[config.mk]
export PLATFORM = ihp-sg13g2
export DESIGN_NAME = alu_op_sequencer
export DESIGN_NICKNAME = d
export VERILOG_FILES = /design/src/rtl/alu_seq_pkg.sv /design/src/rtl/alu_seq_regfile.sv /design/src/rtl/alu_op_sequencer.sv
export SDC_FILE = /design/constraint.sdc
export NUM_CORES = 1
export LEC_CHECK = 0
export ABC_AREA = 1
export BUFFER_PORTS_ARGS = -buffer_cell sg13g2_buf_4
export CAP_MARGIN = 20
export CORE_MARGIN = 25
export CORE_UTILIZATION = 25
export CTS_CLUSTER_SIZE = 8
export DETAILED_ROUTE_END_ITERATION = 10
export PLACE_DENSITY = 0.42
export SLEW_MARGIN = 20
export SYNTH_ARGS = -nofsm -noshare
export SYNTH_HDL_FRONTEND = slang
export SYNTH_SLANG_ARGS = --single-unit
[constraint.sdc]
create_clock -name clk -period 1.05 [get_ports clk]
set_clock_uncertainty 0.1 [all_clocks]
set_input_delay 0.21 -clock clk [delete_from_list [all_inputs] [get_ports clk]]
set_output_delay 0.21 -clock clk [all_outputs]
set_load 0.005 [all_outputs]
[src/rtl/alu_seq_pkg.sv]
// Shared constants and types for the ALU operation sequencer.
package alu_seq_pkg;

    localparam int unsigned WIDTH = 4;
    localparam int unsigned NREGS = 4;
    localparam int unsigned AW    = 2;

    typedef enum logic [1:0] {
        ST_IDLE = 2'd0,
        ST_EXEC = 2'd1,
        ST_WB   = 2'd2
    } state_e;

    localparam logic [1:0] GRP_ARITH = 2'b00;
    localparam logic [1:0] GRP_LOGIC = 2'b01;
    localparam logic [1:0] GRP_SHL   = 2'b10;
    localparam logic [1:0] GRP_SHR   = 2'b11;

    // Only the arithmetic group produces a meaningful carry.
    function automatic logic updates_carry(input logic [3:0] op);
        return op[3:2] == GRP_ARITH;
    endfunction

endpackage

[src/rtl/alu_seq_regfile.sv]
// 4x4 register file: two async read ports, write-back port, load port.
module alu_seq_regfile
    import alu_seq_pkg::*;
(
    input  logic             clk,
    input  logic             rst_n,
    input  logic [AW-1:0]    raddr_a,
    input  logic [AW-1:0]    raddr_b,
    output logic [WIDTH-1:0] rdata_a,
    output logic [WIDTH-1:0] rdata_b,
    input  logic             wb_en,
    input  logic [AW-1:0]    wb_addr,
    input  logic [WIDTH-1:0] wb_data,
    input  logic             ld_en,
    input  logic [AW-1:0]    ld_addr,
    input  logic [WIDTH-1:0] ld_data
);

    logic [WIDTH-1:0] regs [NREGS];

    // Write-back takes priority over a load to the same register.
    always_ff @(posedge clk or negedge rst_n) begin
        if (!rst_n) begin
            for (int unsigned i = 0; i < NREGS; i++) begin
                regs[i] <= '0;
            end
        end else begin
            for (int unsigned i = 0; i < NREGS; i++) begin
                if (wb_en && wb_addr == AW'(i)) begin
                    regs[i] <= wb_data;
                end else if (ld_en && ld_addr == AW'(i)) begin
                    regs[i] <= ld_data;
                end
            end
        end
    end

    assign rdata_a = regs[raddr_a];
    assign rdata_b = regs[raddr_b];

endmodule

[src/rtl/alu_op_sequencer.sv]
// Accepts micro-ops, drives the ALU for one cycle, writes back result and flags.
module alu_op_sequencer
    import alu_seq_pkg::*;
(
    input  logic             clk,
    input  logic             rst_n,
    input  logic             cmd_valid,
    output logic             cmd_ready,
    input  logic [3:0]       cmd_op,
    input  logic [AW-1:0]    cmd_srca,
    input  logic [AW-1:0]    cmd_srcb,
    input  logic [AW-1:0]    cmd_dst,
    input  logic             cmd_cin,
    input  logic             cmd_use_cf,
    input  logic             load_en,
    input  logic [AW-1:0]    load_addr,
    input  logic [WIDTH-1:0] load_data,
    output logic             alu_sel0,
    output logic             alu_sel1,
    output logic             alu_sel2,
    output logic             alu_sel3,
    output logic [WIDTH-1:0] alu_a,
    output logic [WIDTH-1:0] alu_b,
    output logic             alu_cin,
    input  logic [WIDTH-1:0] alu_f,
    input  logic             alu_cout,
    output logic             wb_valid,
    output logic [AW-1:0]    wb_dst,
    output logic [WIDTH-1:0] wb_data,
    output logic             carry_flag,
    output logic             zero_flag
);

    state_e           state;
    logic [3:0]       op_q;
    logic [WIDTH-1:0] a_q;
    logic [WIDTH-1:0] b_q;
    logic             cin_q;
    logic [AW-1:0]    dst_q;
    logic [WIDTH-1:0] rdata_a;
    logic [WIDTH-1:0] rdata_b;

    alu_seq_regfile u_rf (
        .clk     (clk),
        .rst_n   (rst_n),
        .raddr_a (cmd_srca),
        .raddr_b (cmd_srcb),
        .rdata_a (rdata_a),
        .rdata_b (rdata_b),
        .wb_en   (state == ST_EXEC),
        .wb_addr (dst_q),
        .wb_data (alu_f),
        .ld_en   (load_en),
        .ld_addr (load_addr),
        .ld_data (load_data)
    );

    always_ff @(posedge clk or negedge rst_n) begin
        if (!rst_n) begin
            state      <= ST_IDLE;
            op_q       <= '0;
            a_q        <= '0;
            b_q        <= '0;
            cin_q      <= 1'b0;
            dst_q      <= '0;
            wb_valid   <= 1'b0;
            wb_dst     <= '0;
            wb_data    <= '0;
            carry_flag <= 1'b0;
            zero_flag  <= 1'b0;
        end else begin
            case (state)
                ST_IDLE: begin
                    // Operand latches only move on accept, so ALU ports hold otherwise.
                    if (cmd_valid) begin
                        state <= ST_EXEC;
                        op_q  <= cmd_op;
                        a_q   <= rdata_a;
                        b_q   <= rdata_b;
                        cin_q <= cmd_use_cf ? carry_flag : cmd_cin;
                        dst_q <= cmd_dst;
                    end
                end
                ST_EXEC: begin
                    state     <= ST_WB;
                    wb_valid  <= 1'b1;
                    wb_dst    <= dst_q;
                    wb_data   <= alu_f;
                    zero_flag <= (alu_f == '0);
                    if (updates_carry(op_q)) begin
                        carry_flag <= alu_cout;
                    end
                end
                ST_WB: begin
                    state    <= ST_IDLE;
                    wb_valid <= 1'b0;
                end
                default: state <= ST_IDLE;
            endcase
        end
    end

    assign cmd_ready = (state == ST_IDLE);
    assign alu_sel0  = op_q[0];
    assign alu_sel1  = op_q[1];
    assign alu_sel2  = op_q[2];
    assign alu_sel3  = op_q[3];
    assign alu_a     = a_q;
    assign alu_b     = b_q;
    assign alu_cin   = cin_q;

endmodule

==> out/results.txt, run 1 <==
syn nets: 349
antenna violations before repair: 0
n_diodes: 0
vias in the first global route: 2309
Worst Setup Start Kind: flop
GR Metal3 Demand/Resource: 0.0723
RSZ-0062 raised after global routing: false
Finish-stage setup viols: 0
leakage power: 751 nW
outcome: complete, no violations
Least-Margin Pin Slew: 0.196 ns
Mapped Area: 0.00445 mm2
Hold WC Path Type: in2reg
Routed Antenna Nets: 0
Final HPWL DP: 8.05 mm
Synth cell types: 21
Hold Vio Cnt, Final: 0
Peak VDD IR: 20900 uV
n_taps: 0
gpl congestion: 0.495
Nets: 424
busiest grt layer: Metal2
Hold-fix buffers, CTS: 0
CTS tree: done
clock transition at the registers of the reported paths: 0.05 ns
DRT iter0 DRCs: 77
total grt overflow: 0
CTS Root Cell: buf_4
I/O Buffers: 49
Routed WL: 9.87 mm
die height: 183 um
Max Fclk: 1020 MHz
Worst Setup End Kind: flop
Starting Density: 0.261
final core utilization: 0.318
cts bufs inserted: 9
Slew headroom: 0.922
vias per cell: 5.51
die width: 183 um
synthesized area per cell: 13.8 um2
Synth Warn #: 1
Clk Latency, worst-skew pair: 0.23 ns
crit path DAT: 0.98 ns
global-route wire length before repair: 15.2 mm
gr usage total: 0.0410
WL per Instance: 24.6 um
register bit count reported by yosys: 42
Die ar.: 0.0337 mm2
total negative slack: 0 ns
drt pass-1 iters: 4
# IOs: 50
sequential area share after synthesis: 0.462
fraction of layout instances using a drive strength above 1: 0.274
cell area power density: 945 mW/mm2
GRT Metal4 Usage: 0
CTS HTree Levels: 3
max-fanout violation count: 0
Core Box Area: 0.0171 mm2
largest net degree at the start of global routing: 9
synthesis-to-layout area growth: 22.0%
Site Rows: 34
via count: 2211
Crit Path Category: reg2reg
max-capacitance violation count: 0
Cells after Synth: 322
final period utilization: 0.933
Worst Path Max Fanout: 8
max-slew violation count: 0
Clock Sinks: 42
Worst EP required: 1.05 ns
DR DRC count: 0
GR Layer Usage Metal2: 0.0938
post-CTS setup buffer count: 0
clock tree buffer depth: 2
min cycle time layout: 0.979 ns
-- cells in the final DEF, fill, tap and decap left out, drive strengths merged --
cell type / count
inv: 41
dfrbpq: 42
buf: 86
nand4: 9
o21ai: 6
nand2: 135
nor2b: 8
nand3: 41
nand2b: 1
nor3: 1
mux2: 2
nor2: 21
a21oi: 8
-- cell usage after synthesis --
library cell / instances / area share
nand3_1: 41 / 0.084
buf_8: 2 / 0.011
dfrbpq_1: 42 / 0.46
buf_4: 4 / 0.013
mux2_1: 2 / 0.0081
nand4_1: 9 / 0.022
nor3_2: 1 / 0.0037
nand2_2: 26 / 0.064
inv_4: 2 / 0.0049
buf_1: 1 / 0.0016
o21ai_1: 6 / 0.012
nand2_1: 109 / 0.18
nor2_1: 18 / 0.029
buf_16: 1 / 0.010
buf_2: 5 / 0.010
a21oi_1: 4 / 0.0081
a21oi_2: 4 / 0.013
nand2b_1: 1 / 0.0020
inv_1: 33 / 0.040
nor2b_1: 8 / 0.016
nor2_2: 3 / 0.0073
-- cell type report --
| class | instances | area, um2 |
|---|---|---|
| Clock buffer | 9 | 131 |
| Clock inverter | 6 | 32.7 |
| Fill cell | 1189 | 11700 |
| Inverter | 35 | 201 |
| Multi-Input combinational cell | 232 | 1990 |
| Sequential cell | 42 | 2060 |
| Timing Repair Buffer | 77 | 1020 |
-- cell families (layout without fill, tap and decap cells) --
group | after synthesis | after routing | share of synthesized area
compound gates | 14 | 14 | 0.0334
buf+inv | 48 | 127 | 0.0909
flops | 42 | 42 | 0.462
mux | 2 | 2 | 0.00815
simple gates | 216 | 216 | 0.405
-- registers in the layout, indices dropped and copies added (netlist names) --
signal / count
wb_data: 4
dst_q: 2
op_q: 4
carry_flag: 1
wb_valid: 1
wb_dst: 2
alu_a: 4
zero_flag: 1
alu_cin: 1
alu_b: 4
state: 2
u_rf.regs: 16
-- worst paths after layout --
check	startpoint	end	slack (ns)	cells after the start
worst max-delay path	state[1]	wb_data[0]	0.07	6
worst min-delay path	alu_cout	carry_flag	0.05	3
worst max register to register	state[1]	wb_data[0]	0.07	6
worst min register to register	wb_data[2]	wb_data[2]	0.20	2
max in group asynchronous	rst_n	u_rf.regs[6]	0.48	3
min in group asynchronous	rst_n	op_q[1]	0.09	1
-- where the power goes --
part | internal, mW | switching, mW
clock | 0.333 | 0.404
sequential | 2.86 | 0.232
combinational | 0.676 | 0.623
-- critical path, cell delays in order (launching register included) --
cell,delay (ns)
dfrbpq_1,0.23
inv_1,0.06
nand2_2,0.04
buf_1,0.13
buf_1,0.19
nand2_1,0.08
o21ai_1,0.04
-- per-stage QoR --
step,hold WS (ns),worst slack [ns],instance area (um2),cells,power [mW]
finish,0.0490,0.0708,5430,401,5.13
global route,0.0337,0.00390,5430,401,5.48
CTS,0.0365,0.0307,5410,401,5.21
detailed placement,0.189,0.00266,5250,386,4.46
global placement,0.184,0.0156,5250,386,4.46
floorplan,0.175,0.180,4450,322,3.77
-- timing repair --
item / CTS / global route
gates cloned: 0 / 0
resized for setup: 1 / 5
endpoints found under the setup margin: 2 / 13
-- routing by layer --
metal   vias up  wire, um
Metal3       22      4860
Metal2      988      4890
Metal1     1201         -
Metal5        -         0
Metal4        0       123
(Power assumes the default switching activity.)
==> run 2: changes to the inputs <==
GPL_TIMING_DRIVEN = 0   (was default)
==> run 2 against run 1 <==
Compared with the run above: via count increased by 2.2%; flip-flop and latch count unchanged; worst setup slack got worse by 0.019 ns.
==> out/results.txt, run 2 (synthesized netlist as in run 1, its figures left out) <==
Top reg by flops: u_rf.regs
final core utilization: 0.331 (+0.0128)
RSZ-0062 raised after global routing: true
busiest grt layer: Metal2
pre-CTS WS: -0.387 ns (-0.390 ns)
Final HPWL DP: 8.54 mm (+6.1%)
Peak VDD IR: 25600 uV (+22%)
via count: 2259 (+2.2%)
largest net degree at the start of global routing: 9 (unchanged)
Reg-to-Reg Start: dst_q[1]
commonest non-fill, non-tap cell in the layout: nand2_1
drt pass-1 iters: 4 (unchanged)
total negative slack: 0 ns (unchanged)
crit path DAT: 1.01 ns (+0.03 ns)
die width: 183 um (unchanged)
CP Launch Point: dst_q[1]
Crit Path Category: reg2reg
Multi-input gate area: 0.00203 mm2 (+2.0%)
Worst Setup End Kind: flop
DRT iter0 DRCs: 115 (+49%)
CTS HTree Levels: 3 (unchanged)
r2r endpoint: u_rf.regs[0]
GR Layer Usage Metal2: 0.107 (+0.0135)
setup ws final: 0.0520 ns (-0.0188 ns)
vias per cell: 5.54 (+0.42%)
Slew headroom: 0.895 (-0.0273)
Pwr Total: 5.25 mW (+2.3%)
fill count: 1156 (-2.8%)
hold path cells: 3 (unchanged)
DR DRC count: 0 (unchanged)
Fin Hold WS: 0.0461 ns (-0.00291 ns)
clock tree buffer depth: 2 (unchanged)
final instance area: 0.00565 mm2 (+4.0%)
max reg flops: 16 (unchanged)
Non-Filler Instances: 408 (+1.7%)
outcome: complete, no violations
antenna violations before repair: 0 (unchanged)
cts bufs inserted: 9 (unchanged)
vias in the first global route: 2473 (+7.1%)
HP Start: alu_cout
gr usage total: 0.0451 (+0.00409)
Starting Density: 0.261 (unchanged)
fraction of layout instances using a drive strength above 1: 0.328 (+0.0541)
hold-critical path endpoint: carry_flag
Hold WC Path Type: in2reg
reg2reg path depth: 7 (+1)
Finish-stage setup viols: 0 (unchanged)
clock transition at the registers of the reported paths: 0.05 ns (about the same)
register area: 0.00206 mm2 (+0.18%)
max-capacitance violation count: 0 (unchanged)
leakage power: 746 nW (-0.72%)
Core Box Area: 0.0171 mm2 (unchanged)
max-slew violation count: 0 (unchanged)
Worst Setup Start Kind: flop
Hold-fix buffers, CTS: 0 (unchanged)
Max Fclk: 1000 MHz (-1.9%)
Clock Sinks: 42 (unchanged)
GRT Metal4 Usage: 0 (unchanged)
# IOs: 50 (unchanged)
Routed Antenna Nets: 0 (unchanged)
Die ar.: 0.0337 mm2 (unchanged)
GR Metal3 Demand/Resource: 0.0763 (+0.00402)
global-route wire length before repair: 16.8 mm (+11%)
I/O Buffers: 49 (unchanged)
Routed WL: 10.6 mm (+7.1%)
CTS Root Cell: buf_4
total grt overflow: 0 (unchanged)
Hold Vio Cnt, Final: 0 (unchanged)
CTS tree: done
Site Rows: 34 (unchanged)
die height: 183 um (unchanged)
Clk Latency, worst-skew pair: 0.23 ns (about the same)
flop-to-flop setup slack: 0.05 ns (-0.02 ns)
Nets: 431 (+1.7%)
final period utilization: 0.950 (+0.0179)
n_taps: 0 (unchanged)
dpl cell area: 0.00529 mm2 (+0.73%)
Worst Path Max Fanout: 8 (unchanged)
Least-Margin Pin Slew: 0.264 ns (+0.0685 ns)
Post-Place Cells: 388 (+0.52%)
cell area power density: 929 mW/mm2 (-1.7%)
commonest cells after routing, fill and taps aside: nand2_1 (98), buf_4 (63), nand3_1 (41)
max-fanout violation count: 0 (unchanged)
WL per Instance: 25.9 um (+5.2%)
min cycle time layout: 0.998 ns (+0.0188 ns)
Worst EP required: 1.06 ns (about the same)
n_diodes: 0 (unchanged)
synthesis-to-layout area growth: 26.9%
gpl congestion: 0.497 (+0.36%)
==> run 2: worst max path at each step <==
stage               endpoint  cells after the start
2_1_floorplan  u_rf.regs[12]                      7
3_3_place_gp    u_rf.regs[8]                      7
3_5_place_dp        alu_a[0]                      7
4_1_cts         u_rf.regs[5]                      7
5_1_grt         u_rf.regs[0]                      8
6_report        u_rf.regs[0]                      7
==> run 2: where the power goes <==
| group | switching, mW | internal, mW |
|---|---|---|
| combinational | 0.674 | 0.757 |
| sequential | 0.222 | 2.87 |
| clock | 0.395 | 0.333 |
| total | 1.29 | 3.96 |
==> run 2: final cells by class <==
cell class / count / area share
flip-flops and latches: 42 / 0.365
multi-input cells: 232 / 0.359
repair buffers: 71 / 0.173
plain buffers: 13 / 0.0376
inverters: 35 / 0.0356
clock buffers: 9 / 0.0231
clock inverters: 6 / 0.00578
==> run 2: worst max-delay path: stages, from the launching register on <==
cell,delay (ns)
dfrbpq_1,0.20
buf_2,0.09
buf_2,0.12
nand3_1,0.13
buf_8,0.12
nand2_2,0.03
nand2_2,0.05
nand2_2,0.03
==> run 2: timing repair <==
item / in CTS / in global routing
setup buffers: 3 / 2
resized for setup: 18 / 22
endpoints found under the setup margin: 47 / 24
pin swaps: 2 / 4
==> run 2: layer usage <==
metal   share of wire  wire length [um]
Metal5              0                 0
Metal4          0.011               115
Metal3           0.48              5070
Metal2           0.51              5380
==> run 3: changes to the inputs <==
CELL_PAD_IN_SITES_DETAIL_PLACEMENT = 0   (was default)
CELL_PAD_IN_SITES_GLOBAL_PLACEMENT = 1   (was default)
CORE_UTILIZATION = 43   (was 25)
PLACE_DENSITY = 0.79   (was 0.42)
==> run 3 against run 2 <==
Compared with the run above: combinational power is essentially flat; hold slack improved by 0.0087 ns; flip-flop and latch count is the same; critical path type unchanged; wire length shrank 11%; register-to-register slack about the same; cell count up 1.5%; global-route usage up 1.3 points; die area is 32% lower; worst setup slack got worse by 0.014 ns; critical path depth unchanged; total power down 0.92%; largest power group unchanged.
==> out/results.txt, run 3 (synthesized netlist as in run 1, its figures left out) <==
Worst Setup End Kind: flop
Routed Antenna Nets: 0 (unchanged)
antenna violations before repair: 0 (unchanged)
Flop pwr share: 0.591 (+0.002)
fill count: 597 (-48%)
clock tree buffer depth: 2 (unchanged)
total grt overflow: 0 (unchanged)
Slew headroom: 0.902 (+0.00767)
Least-Margin Pin Slew: 0.245 ns (-0.0192 ns)
n_diodes: 0 (unchanged)
Worst Setup Start Kind: flop
sw power: 1.24 mW (-4.1%)
Crit Path Category: reg2reg
family with the most delay on the worst path: simple AND/OR/NAND/NOR gates
Core Box Area: 0.00995 mm2 (-42%)
fraction of layout instances using a drive strength above 1: 0.336 (+0.00732)
cts bufs inserted: 9 (unchanged)
drt pass-1 iters: 4 (unchanged)
CTS HTree Levels: 3 (unchanged)
Clock Sinks: 42 (unchanged)
internal power: 3.96 mW (+0.12%)
min cycle time layout: 1.01 ns (+0.0144 ns)
max reg flops: 16 (unchanged)
CTS Root Cell: buf_4
final period utilization: 0.964 (+0.0137)
die width: 152 um (-17%)
gr usage total: 0.0585 (+0.0134)
Peak VDD IR: 21300 uV (-17%)
Worst EP required: 1.06 ns (about the same)
outcome: complete, no violations
clock transition at the registers of the reported paths: 0.05 ns (about the same)
WP buf/inv: 2 (-1)
crit path DAT: 1.03 ns (+0.02 ns)
DRT iter0 DRCs: 113 (-1.7%)
leakage power: 298 nW (-60%)
vias per cell: 5.26 (-5.0%)
Worst Path Max Fanout: 8 (unchanged)
CP peak stage delay: 0.22 ns (+0.02 ns)
Max Fclk: 988 MHz (-1.4%)
Die ar.: 0.0230 mm2 (-32%)
commonest non-fill, non-tap cell in the layout: nand2_1
CTS tree: done
via count: 2177 (-3.6%)
CP Cell Sequence: buf_2 -> nand2_2 -> nor2_2 -> buf_8 -> nand3_1 -> nand2_1 -> nand2_1
Site Rows: 26 (-24%)
RSZ-0062 raised after global routing: true
gpl congestion: 0.479 (-3.7%)
Post-Place Cells: 389 (+0.26%)
cell area power density: 911 mW/mm2 (-2.0%)
total negative slack: 0 ns (unchanged)
largest net degree at the start of global routing: 9 (unchanged)
synthesis-to-layout area growth: 28.2%
Switching Share: 0.238 (-0.00785)
Finish-stage setup viols: 0 (unchanged)
Slowest cell on crit path: dfrbpq_2
I/O Buffers: 49 (unchanged)
most used cell, CP: nand2_1
vias in the first global route: 2323 (-6.1%)
# IOs: 50 (unchanged)
Starting Density: 0.447 (+0.187)
n_taps: 0 (unchanged)
Nets: 437 (+1.4%)
Routed WL: 9.45 mm (-11%)
Hold WC Path Type: in2reg
Clk Latency, worst-skew pair: 0.23 ns (about the same)
Hold Vio Cnt, Final: 0 (unchanged)
Final HPWL DP: 7.64 mm (-11%)
max-capacitance violation count: 0 (unchanged)
WL per Instance: 22.8 um (-12%)
Top reg by flops: u_rf.regs
commonest cells after routing, fill and taps aside: nand2_1 (89), buf_4 (64), nand2_2 (46)
combinational power share: 0.274 (about the same)
DR DRC count: 0 (unchanged)
clock network fraction of total power: 0.134 (-0.005)
Non-Filler Instances: 414 (+1.5%)
max-fanout violation count: 0 (unchanged)
die height: 152 um (-17%)
max-slew violation count: 0 (unchanged)
global-route wire length before repair: 15.2 mm (-9.6%)
## run 3: timing repair
item	CTS	global route
pin swaps	2	13
resized for setup	16	28
setup buffers	2	8
endpoints found under the setup margin	30	34
hold endpoints to repair	0	0
hold buffers	0	0
## run 3: routing by layer
layer   up-vias  wire length (um)  global-route usage
Metal3       13              4350              0.0947
Metal2      936              5030               0.145
Metal4        0                70                   0
Metal5        -                 0                   0
Metal1     1228                 -                   -
## run 3: metrics by stage
stage	area (um2)	power [mW]	hold WS (ns)	utilization	setup slack (ns)
finish	5710	5.20	0.0548	0.574	0.0377
global route	5710	5.54	0.0347	0.574	-0.0328
CTS	5550	5.20	0.0392	0.557	0.00591
detailed placement	5290	4.45	0.187	0.532	-0.316
global placement	5160	4.39	0.181	0.519	0.00379
floorplan	4450	3.77	0.175	-	0.180
## run 3: path summary, 6_finish.rpt
path / cells past startpoint / slack, ns / to / start
worst max-delay path: 7 / 0.04 / u_rf.regs[6] / state[0]
worst min-delay path: 3 / 0.05 / carry_flag / alu_cout
worst max register to register: 7 / 0.04 / u_rf.regs[6] / state[0]
worst min register to register: 2 / 0.19 / u_rf.regs[11] / u_rf.regs[11]
max in group asynchronous: 4 / 0.14 / alu_a[1] / rst_n
min in group asynchronous: 2 / 0.23 / alu_b[1] / rst_n
## run 3: tightest hold or removal path: stages
cell	delay (ns)
buf_4	0.06
inv_1	0.03
o21ai_1	0.05
## run 3: cell type report
class,count,area [um2],share of cell area
Clock buffer,9,131,0.0229
Buffer,13,203,0.0356
Inverter,35,201,0.0353
Clock inverter,6,32.7,0.00572
Timing Repair Buffer,77,1020,0.178
Multi-Input combinational cell,232,2060,0.361
Sequential cell,42,2060,0.361
## run 3: power by group through the flow
stage / logic (mW) / clock network [mW] / registers (mW)
after floorplan: 0.723 / 0 / 3.05
after global placement: 1.29 / 0 / 3.09
after detailed placement: 1.34 / 0 / 3.11
after CTS: 1.39 / 0.730 / 3.08
after global routing: 1.60 / 0.798 / 3.14
final: 1.43 / 0.699 / 3.08
